<file path="src/rtl/add6_arb.sv">
// Two-port round-robin arbiter feeding a shared six-operand 4-bit adder.
// Two pipeline stages: operand register (stage 1) and result register.
module add6_arb #(
  parameter int CNT_W = 8
) (
  input  logic             clk,
  input  logic             rst,
  input  logic             req0_valid,
  input  logic [23:0]      req0_ops,
  output logic             req0_ready,
  input  logic             req1_valid,
  input  logic [23:0]      req1_ops,
  output logic             req1_ready,
  output logic             res_valid,
  input  logic             res_ready,
  output logic [6:0]       res_sum,
  output logic             res_tag,
  output logic             busy,
  output logic [CNT_W-1:0] done0_cnt,
  output logic [CNT_W-1:0] done1_cnt
);

  logic             s1_valid_q;
  logic [23:0]      s1_ops_q;
  logic             s1_tag_q;
  logic             res_valid_q;
  logic [6:0]       res_sum_q;
  logic             res_tag_q;
  logic             ptr_q;
  logic [CNT_W-1:0] done0_q;
  logic [CNT_W-1:0] done1_q;

  logic       res_adv;
  logic       can_accept;
  logic       win0;
  logic       win1;
  logic       acc0;
  logic       acc1;
  logic       drain;
  logic [6:0] sum_d;

  assign res_adv    = !res_valid_q || res_ready;
  assign can_accept = !s1_valid_q || res_adv;

  // Contention goes to the port the pointer favours; a lone requester always wins.
  assign win0 = req0_valid && (!req1_valid || !ptr_q);
  assign win1 = req1_valid && (!req0_valid || ptr_q);

  assign req0_ready = !rst && can_accept && win0;
  assign req1_ready = !rst && can_accept && win1;
  assign acc0       = req0_valid && req0_ready;
  assign acc1       = req1_valid && req1_ready;
  assign drain      = res_valid_q && res_ready;

  always_comb begin
    sum_d = 7'd0;
    for (int k = 0; k < 6; k++) begin
      sum_d = sum_d + {3'b000, s1_ops_q[4*k +: 4]};
    end
  end

  always_ff @(posedge clk) begin
    if (rst) begin
      s1_valid_q  <= 1'b0;
      s1_ops_q    <= 24'd0;
      s1_tag_q    <= 1'b0;
      res_valid_q <= 1'b0;
      res_sum_q   <= 7'd0;
      res_tag_q   <= 1'b0;
      ptr_q       <= 1'b0;
      done0_q     <= '0;
      done1_q     <= '0;
    end else begin
      if (can_accept) begin
        s1_valid_q <= acc0 || acc1;
        if (acc0) begin
          s1_ops_q <= req0_ops;
          s1_tag_q <= 1'b0;
        end else if (acc1) begin
          s1_ops_q <= req1_ops;
          s1_tag_q <= 1'b1;
        end
      end
      if (res_adv) begin
        res_valid_q <= s1_valid_q;
        if (s1_valid_q) begin
          res_sum_q <= sum_d;
          res_tag_q <= s1_tag_q;
        end
      end
      if (acc0) begin
        ptr_q <= 1'b1;
      end else if (acc1) begin
        ptr_q <= 1'b0;
      end
      if (drain && !res_tag_q) begin
        done0_q <= done0_q + 1'b1;
      end
      if (drain && res_tag_q) begin
        done1_q <= done1_q + 1'b1;
      end
    end
  end

  assign res_valid = res_valid_q;
  assign res_sum   = res_sum_q;
  assign res_tag   = res_tag_q;
  assign busy      = s1_valid_q || res_valid_q;
  assign done0_cnt = done0_q;
  assign done1_cnt = done1_q;

endmodule

</file>
<file path="config.mk">
export PLATFORM = asap7
export DESIGN_NAME = add6_arb
export DESIGN_NICKNAME = d
export VERILOG_FILES = /design/src/rtl/add6_arb.sv
export SDC_FILE = /design/constraint.sdc
export NUM_CORES = 1
export LEC_CHECK = 0
export BUFFER_PORTS_ARGS = -buffer_cell BUFx4_ASAP7_75t_R
export CAP_MARGIN = 20
export CELL_PAD_IN_SITES_DETAIL_PLACEMENT = 1
export CELL_PAD_IN_SITES_GLOBAL_PLACEMENT = 2
export CORE_MARGIN = 3
export CORE_UTILIZATION = 38
export CORNER = TC
export DETAILED_ROUTE_END_ITERATION = 8
export PLACE_DENSITY_LB_ADDON = 0.1
export SLEW_MARGIN = 20
export SYNTH_ARGS = -nofsm -noshare
export SYNTH_HDL_FRONTEND = slang
export SYNTH_SLANG_ARGS = --single-unit
</file>
<file path="constraint.sdc">
# times in ps, capacitances in fF
create_clock -name clk -period 1090 [get_ports clk]
set_input_delay 218 -clock clk [delete_from_list [all_inputs] [get_ports clk]]
set_output_delay 218 -clock clk [all_outputs]
set_load 2 [all_outputs]
</file>
Yosys cells after proc, flatten, opt, wreduce, memory -nomap -nowiden
Index checks and enable logic that the tools add are counted.
W data, S select, Z words.

word-level totals
  bits in registers = 52
  output and inout port bits = 28
  logic and storage cells = 48

operators by class
  $add $sub $neg = 7
  multiplexer cells = 6
  reductions and logical operators = 26

operators by type and width
  operator               count
  $mux W24               2
  $add A8 B1 Y8 const B  2
  $add A7 B4 Y7          2
  $logic_and A1 B1 Y1    10
  $add A6 B4 Y7          1
  $logic_not A1 Y1       7
  $add A5 B4 Y6          1
  $logic_or A1 B1 Y1     6
  $add A4 B4 Y5          1
  $mux W1                4
  $reduce_and A2 Y1      2
  $reduce_bool A2 Y1     1

Depth between registers and ports, before layout
Gate-level depths: netlist (run 1).

  word-level depth = 8
  mapped depth = 11
  mapped depth without buffers = 10

Worst setup path after synthesis (run 1)
No wires, ideal clock.

  path kind = input -> output
  start = input port res_ready
  end = output port req0_ready
  arrival time = 324.9 ps
  slack = 547.1 ps
  stages = 4
  cells stage by stage = NOR3x1 NOR2x1 BUFx2 AND2x2

between the ends
  word-level cells in the longest chain between the ends = 4

RTL lines
  what                              RTL line  RTL
  from (decl)                       15        input logic res_ready,
  $logic_or A1 B1 Y1                42        assign res_adv = !res_valid_q || res_ready;
  $logic_or A1 B1 Y1                43        assign can_accept = !s1_valid_q || res_adv;
  $logic_and A1 B1 Y1 (2 in a row)  49        assign req0_ready = !rst && can_accept && win0;
  to (decl)                         10        output logic req0_ready,

No other way between the ends.

Final worst setup path (run 1)
  start = input port rst
  end = output port req0_ready

between the ends
  word-level cells in the longest chain between the ends = 3

RTL lines
  what                              RTL line  RTL
  from (decl)                       7         input logic rst,
  $logic_not A1 Y1                  49
  $logic_and A1 B1 Y1 (2 in a row)  49

No other way between the ends.

==> results_dict.tcl, run 1 <==
set metrics [dict create \
    grtUsageTotal_pct 4.32 \
    power_frac_comb_pct 37.7 \
    post-cts-setup-buffers 0 \
    route.m4.wl_um 127 \
    syn_area_um2 42.2 \
    m3WireLength_um 447 \
    cts-resized-gates 0 \
    core-area_um2 107 \
    critPathMaxFanout 34 \
    wirelength_m2_um 326 \
    required_ps 872 \
    worstSetupPathType "input pin to primary output" \
    setup_ws_ps 408 \
    dp_slack_ps 409 \
    internal_power_uw 95.9 \
    clk_latency_ps 62 \
    leakage_uw 0.0431 \
    status "complete, no violations" \
    synth_top_area_cell "DFFHQNx1" \
    die_x_um 16.5 \
    io_buffer_count 80 \
    drive_gt1_share_pct 38.4 \
    clock.fmax_mhz 1470 \
    critPathArrivalTime_ps 464 \
    clkTransAtPathRegs_ps 46 \
    hold_class "flip-flop to flip-flop" \
    wl_um 978 \
    switchingPower_uw 50.6 \
    synth_cell_types 33 \
    final_core_util_pct 48.5 \
    ir_drop_mv 0.884 \
    sequentialPowerShare_pct 44.2 \
    synth_area_per_cell_um2 0.141 \
    cts_tree "done" \
    synth_area_leaders "DFFHQNx1, AOI221x1, FAx1" \
    rsz0062_at_grt "false" \
    ys.warnings.count 1 \
    clock-sinks 52 \
    vias 2887 \
    dp_hpwl_um 822 \
    clockBufferDepth 2 \
    startpoint_type "input pin" \
    swShare_pct 34.5 \
    vias_per_cell 6.44 \
    rows 38 \
    grt_pass1_wl_um 1540 \
    p_per_area_mw_per_mm2 2810 \
    cts_max_level 2 \
    root_buffer "BUFx2" \
    post_drt_wl_per_cell_um 2.18 \
    floorplan.die.height_um 16.5 \
    grt_overflow_total 0 \
    syn_to_final_growth_pct 23.5 \
    grt_pass1_vias 3016 \
    syn_nets 368 \
    grt_max_degree 35 \
    place_congestion 0.504 \
    synth.ff_latch_count 52 \
    drt_iter0_markers 60 \
    n_antenna_cell 0 \
    final_nets 440 \
    maxCapViolations 0 \
    dieArea_um2 274 \
    start_util_pct 39.3 \
    firstDrtPassIters 4 \
    ios 81 \
    final-setup-viol-count 0 \
    finalCriticalPeriod_ps 682 \
    ys_seq_area_share_pct 35.9 \
    fin_crit_sh_pct 62.6 \
    yosysTopAreaCellShare_pct 35.9 \
    cts_made_buffers 5 \
    syn_inst 299 \
    n_fill_cell 704 \
    slew_violations 0 \
    skew_ps 8.04 \
    worstSetupEndpointType "primary output" \
    slew_headroom_pct 26.1 \
    tightest_slew_ps 236 \
    remaining_drc_errors 0 \
    clock_power_share_pct 18.1 \
    hold_viol 0 \
    hold_buffers 0 \
    finalSetupTns_ps 0 \
    ant_nets 0 \
]
[stage by stage]
stage	instance area, um^2	hold slack (ps)	power [uW]	cells
after floorplan	42.2	58.2	111	299
after global routing	52.2	61.8	152	448
after CTS	51.9	60.8	148	446
after global placement	51.2	61.7	123	438
final	52.2	60.2	147	448
after detailed placement	51.2	62.0	123	438
[critical path, stage by stage]
cell and delay (ps):
BUFx4 46, NOR2x1 101, AND2x2 55, BUFx4 29
[power groups by stage]
| stage | Clock [uW] | Combinational, uW | Sequential [uW] |
|---|---|---|---|
| 4_1_cts | 26.9 | 55.9 | 64.8 |
| 3_3_place_gp | 0 | 55.5 | 67.3 |
| 5_1_grt | 28.6 | 58.6 | 65.1 |
| 3_5_place_dp | 0 | 55.8 | 67.4 |
| 6_report | 26.5 | 55.3 | 64.7 |
| 2_1_floorplan | 0 | 44.6 | 66.5 |
[kinds of logic (layout without fill, tap and decap cells)]
family	count (synthesis)	in the layout	share of synthesized area (%)
buffers and inverters	71	144	9.04
and+or+nand+nor	70	70	15.7
DFF	52	52	35.9
adders and majority gates	17	17	8.04
xor gates and xnor gates	7	7	2.66
AOI/OAI and AO/OA	82	82	28.7
[worst paths after layout]
check | cells after the start | start | slack, ps | end
max reg2reg | 9 | s1_ops_q[10] | 599 | res_sum[4]
min reg2reg | 1 | s1_ops_q[6] | 60 | s1_ops_q[6]
max | 4 | rst | 408 | req0_ready
min | 1 | s1_ops_q[6] | 60 | s1_ops_q[6]
[cells in the final DEF, fill, tap and decap left out, types with 2 or more instances in the layout]
cell and n:
OR3x1 10, OAI22x1 20, NOR3x1 2, OA211x2 11, AO21x1 5, OR5x1 5
BUFx2 5, INVx2 2, OA31x2 2, NAND2x1 14, BUFx6f 2, AND3x1 8
INVx1 51, DFFHQNx1 52, OA21x2 9, AOI211x1 3, OR2x2 10, XNOR2x2 6
AOI221x1 21, NOR2x1 5, OR4x1 6, AND2x2 8, BUFx4 80, FAx1 16
OAI21x1 8
[cell usage after synthesis (all sizes together)]
cell type	instances
AND2	8
AND3	8
AO21	5
AO221	1
AO32	1
AOI21	1
AOI211	3
AOI221	21
BUF	18
DFFHQN	52
FA	16
INV	53
MAJ	1
NAND2	15
NOR2	6
NOR3	2
OA21	9
OA211	11
OA31	2
OAI21	8
OAI22	20
OR2	10
OR3	10
OR4	6
OR5	5
XNOR2	6
XOR2	1
[registers in the layout, indices dropped and copies added, names as in the netlist]
name / flops
done0_cnt: 8
done1_cnt: 8
ptr_q: 1
res_sum: 7
res_tag: 1
res_valid: 1
s1_ops_q: 24
s1_tag_q: 1
s1_valid_q: 1
[metal layers]
metal / GRT usage [%] / share of wire, % / vias to the layer above
M2: 7.52 / 33 / 1555
M6: 0 / 0 / 0
M1: - / - / 1149
M3: 8.22 / 46 / 117
M7: 0 / 0 / -
M4: 3.29 / 13 / 64
M5: 2.25 / 7.9 / 2
[area by class of cell]
cell class	instances	area (um^2)	share of cell area, %
multi-input combinational	176	23.3	44.6
sequential	52	15.2	29.1
timing repair buffer	83	8.54	16.4
inverter	53	2.35	4.50
tap	76	2.22	4.25
clock buffer	6	0.481	0.922
clock inverter	2	0.175	0.335
(Power assumes the default switching activity.)
==> run 2: changes to the inputs <==
- ABC_AREA: unset -> 1
- CORE_UTILIZATION: 38 -> 34
- clock period: 1090 -> 660 ps (I/O delays scaled with it)
==> results_dict.tcl, run 2 <==
set metrics [dict create \
    io_buffer_count 80 \
    most-common-layout-cells "BUFx4, INVx1, DFFHQNx1, NAND2x1, AOI21x1" \
    yosysTopAreaCellShare_pct 35.9 \
    synth_common_cells "INVx1, DFFHQNx1, NAND2x1" \
    ios 81 \
    dp.cells 474 \
    synth_top_area_cell "DFFHQNx1" \
    cts_tree "done" \
    p_per_area_mw_per_mm2 4060 \
    cts_max_level 2 \
    post-cts-setup-buffers 0 \
    startpoint_type "input pin" \
    leakage_uw 0.0458 \
    syn_to_final_growth_pct 23.0 \
    final_nets 470 \
    synth_cell_types 31 \
    drt_iter0_markers 28 \
    m3WireLength_um 391 \
    vias_per_cell 5.73 \
    stdcell_count 482 \
    n_antenna_cell 0 \
    syn_area_um2 42.2 \
    floorplan.die.height_um 17.1 \
    ys_dominant_reg_cell "DFFHQNx1" \
    worstSetupEndpointType "primary output" \
    clock.fmax_mhz 1950 \
    status "complete, no violations" \
    required_ps 528 \
    rsz0062_at_grt "false" \
    place_congestion 0.533 \
    worstSetupPathType "input pin to primary output" \
    post_drt_wl_per_cell_um 1.99 \
    remaining_drc_errors 0 \
    largest_reg_flops 24 \
    sequentialPowerShare_pct 48.5 \
    synth.ff_latch_count 52 \
    grt_max_degree 34 \
    holdWs_ps 52.3 \
    synth-async-reset-ratio_pct 0 \
    switchingPower_uw 64.4 \
    root_buffer "BUFx4" \
    maxCapViolations 0 \
    syn_inst 326 \
    tightest_slew_ps 164 \
    dp_hpwl_um 816 \
    ir_drop_mv 1.61 \
    clock-sinks 52 \
    layout_commonest_cell "BUFx4" \
    slew_violations 0 \
    dieArea_um2 294 \
    grtUsageTotal_pct 4.01 \
    firstDrtPassIters 3 \
    top_register "s1_ops_q" \
    ys.warnings.count 1 \
    swShare_pct 30.6 \
    syn_nets 395 \
    clk_latency_ps 58 \
    finalCriticalPeriod_ps 512 \
    power_uw 211 \
    synth_area_per_cell_um2 0.129 \
    grt_pass1_vias 2841 \
    wirelength_m2_um 346 \
    power_frac_comb_pct 28.6 \
    start_util_pct 35.3 \
    yosysMostFrequentCell "INVx1" \
    skew_ps 3.40 \
    wl_um 959 \
    clkTransAtPathRegs_ps 29 \
    finalSetupTns_ps 0 \
    ys_seq_area_share_pct 35.9 \
    synth_area_leaders "DFFHQNx1, AOI21x1, FAx1" \
    critPathArrivalTime_ps 380 \
    internal_power_uw 146 \
    grt_pass1_wl_um 1500 \
    fin_crit_sh_pct 77.6 \
    clockBufferDepth 2 \
    cts-resized-gates 0 \
    slew_headroom_pct 48.7 \
    core-area_um2 120 \
    hold_buffers 0 \
    final-setup-viol-count 0 \
    ant_nets 0 \
    hold_viol 0 \
    final_core_util_pct 43.4 \
    rows 40 \
    cts_made_buffers 5 \
    critPathMaxFanout 33 \
    route.m4.wl_um 125 \
    vias 2764 \
    grt_overflow_total 0 \
    clock_power_share_pct 22.9 \
    hold_class "flip-flop to flip-flop" \
    drive_gt1_share_pct 31.6 \
    die_x_um 17.1 \
]
==> run 2: cell types whose count changed in the layout (fill, tap and decap cells not counted), moves of 6 or more <==
| cell | change |
|---|---|
| AOI21x1 | +29 |
| AOI221x1 | -21 |
| AOI22x1 | +20 |
| INVx1 | +19 |
| NAND2x1 | +21 |
| NOR2x1 | +8 |
| OA211x2 | -11 |
| OA21x2 | +10 |
| OAI22x1 | -20 |
| OR2x2 | -8 |
| OR3x1 | -9 |
| OR4x1 | -6 |
==> run 2: critical path: stages <==
cell     delay [ps]
BUFx4            48
AO21x2           51
NOR2x2           24
NAND2x2          23
INVx4            31
BUFx4            42
==> run 2: kinds of logic after synthesis <==
group                      after synthesis  synth area share [%]
buffers and inverters                   87                  12.0
and+or+nand+nor                         76                  17.4
xor gates and xnor gates                 3                  1.14
AOI/OAI and AO/OA                       92                  25.8
DFF                                     52                  35.9
adders and majority gates               16                  7.74
==> run 2: metrics by stage <==
stage                     area [um^2]  setup slack (ps)
final                            51.9               148
after floorplan                  42.2               221
after CTS                        51.9               156
after detailed placement         51.1               154
after global routing             51.9               135
after global placement           51.1               156
==> run 2: worst paths after layout <==
path                                   from          to  slack (ps)  cells after the start
worst max-delay path                    rst  req0_ready         148                      6
worst min register to register   res_sum[1]  res_sum[1]          52                      1
worst min-delay path             res_sum[1]  res_sum[1]          52                      1
worst max register to register  s1_ops_q[6]  res_sum[4]         194                      8
==> run 2: layout make-up <==
type / count / area (um^2)
well taps: 80 / 2.33
inverters: 73 / 3.30
multi-input cells: 187 / 22.0
repair buffers: 82 / 8.34
fillers: 768 / 67.7
clock buffers: 8 / 0.773
flip-flops and latches: 52 / 15.2
==> run 2: power by group through the flow <==
stage / clock (uW) / combinational, uW / sequential (uW)
after CTS: 50.4 / 61.2 / 102
after detailed placement: 0 / 61.1 / 106
final: 48.3 / 60.2 / 102
after global routing: 52.8 / 64.1 / 103
after global placement: 0 / 60.7 / 106
after floorplan: 0 / 47.1 / 106
==> run 2: layer usage <==
layer,part of all wire [%],GRT usage (%)
M7,0,0
M6,0,0
M5,9.9,2.48
M4,13,3.10
M3,41,6.68
M2,36,7.70
==> run 3: changes to the inputs <==
- clock period: 660 -> 475 ps (I/O delays scaled with it)
==> results_dict.tcl, run 3 (synthesized netlist as in run 2, its figures left out) <==
set metrics [dict create \
    critPathMaxFanout 2 \
    slowest_stage "FAx1" \
    crit_chain "INVx1 -> FAx1 -> FAx1 -> FAx1 -> OR2x2 -> FAx1 -> XNOR2x2 -> OA21x2" \
    dp_hpwl_um 842 \
    cts_made_buffers 5 \
    hold_buffers 0 \
    most-common-layout-cells "BUFx4, INVx1, DFFHQNx1, NAND2x1, AOI21x1" \
    required_ps 532 \
    critPathArrivalTime_ps 476 \
    vias 2810 \
    wl_um 981 \
    ant_nets 0 \
    sequentialPowerShare_pct 48.5 \
    slew_headroom_pct 47.5 \
    holdWs_ps 53.0 \
    vias_per_cell 5.79 \
    leakage_uw 0.0463 \
    internal_power_uw 204 \
    grt_max_degree 33 \
    cts_max_level 2 \
    worstSetupEndpointType "flip-flop" \
    hold_class "flip-flop to flip-flop" \
    finalCriticalPeriod_ps 419 \
    worstSetupPathType "flip-flop to flip-flop" \
    power_frac_comb_pct 28.9 \
    path_common_cell "FAx1" \
    grt_overflow_total 0 \
    clock_power_share_pct 22.6 \
    cpPeakStageDelay_ps 81 \
    clock-sinks 52 \
    ir_drop_mv 2.66 \
    syn_to_final_growth_pct 23.7 \
    drt_iter0_markers 28 \
    rsz0062_at_grt "false" \
    cts_tree "done" \
    switchingPower_uw 89.1 \
    finalSetupTns_ps 0 \
    swShare_pct 30.4 \
    r2r_slack_ps 56 \
    clk_latency_ps 58 \
    remaining_drc_errors 0 \
    fin_crit_sh_pct 88.2 \
    cp_top_family "adder cells" \
    drive_gt1_share_pct 32.1 \
    final_nets 474 \
    grt_pass1_wl_um 1530 \
    largest_reg_flops 24 \
    final-setup-viol-count 0 \
    tightest_slew_ps 168 \
    startpoint_type "flip-flop" \
    crit_buf_inv 1 \
    slew_violations 0 \
    n_antenna_cell 0 \
    clock.fmax_mhz 2390 \
    core-area_um2 120 \
    die_x_um 17.1 \
    place_congestion 0.528 \
    dieArea_um2 294 \
    post_drt_wl_per_cell_um 2.02 \
    hold_viol 0 \
    top_register "s1_ops_q" \
    layout_commonest_cell "BUFx4" \
    p_per_area_mw_per_mm2 5620 \
    grtUsageTotal_pct 4.09 \
    ios 81 \
    clkTransAtPathRegs_ps 28 \
    n_fill_cell 781 \
    grt_pass1_vias 2938 \
    start_util_pct 35.3 \
    maxCapViolations 0 \
    clockBufferDepth 2 \
    root_buffer "BUFx4" \
    firstDrtPassIters 3 \
    rows 40 \
    skew_ps 3.34 \
    floorplan.die.height_um 17.1 \
    io_buffer_count 80 \
    status "complete, no violations" \
]
[run 3: cell types whose count changed in the layout (fill, tap and decap cells not counted)]
cell and delta:
BUFx4f +1, BUFx3 +4, BUFx2 -2
[run 3: power by group through the flow]
stage          clock network (uW)  logic, uW  registers, uW
2_1_floorplan                   0       65.5            147
3_3_place_gp                    0       85.0            148
3_5_place_dp                    0       85.4            148
4_1_cts                      68.8       85.5            142
5_1_grt                      71.8       90.0            143
6_report                     66.2       84.8            142
[run 3: final timing paths]
path | to | start | cells after the start
worst max-delay path | res_sum[4] | s1_ops_q[2] | 8
worst min register to register | res_sum[1] | res_sum[1] | 1
worst max register to register | res_sum[4] | s1_ops_q[2] | 8
worst min-delay path | res_sum[1] | res_sum[1] | 1
[run 3: metal layers]
| layer | wire [um] | track usage [%] | vias up |
|---|---|---|---|
| M1 | - | - | 1149 |
| M6 | 0 | 0 | 0 |
| M7 | 0 | 0 | - |
| M4 | 122 | 2.99 | 46 |
| M3 | 413 | 7.11 | 124 |
| M2 | 356 | 7.78 | 1491 |
| M5 | 87 | 2.39 | 0 |
[run 3: timing repair]
action                     CTS  global route
setup endpoints to repair    0             3
setup buffers                0             1
resized for setup            0             0
[run 3: final cells by class]
| cell class | count | area, um^2 | area share, % |
|---|---|---|---|
| flip-flops and latches | 52 | 15.2 | 29.0 |
| repair buffers | 86 | 8.69 | 16.6 |
| well taps | 80 | 2.33 | 4.47 |
| multi-input cells | 187 | 22.0 | 42.1 |
| inverters | 73 | 3.30 | 6.31 |
| clock buffers | 7 | 0.744 | 1.42 |
[run 3: metrics by stage]
stage                     cells  setup WS [ps]  utilization, %  power (uW)  area [um^2]
final                       485           56.0            43.7         293         52.2
after global routing        485           34.4            43.7         304         52.2
after CTS                   484           8.74            43.6         297         52.1
after detailed placement    477           13.7            43.0         233         51.4
after global placement      477           27.1            43.0         233         51.4
after floorplan             326           36.5               -         213         42.2
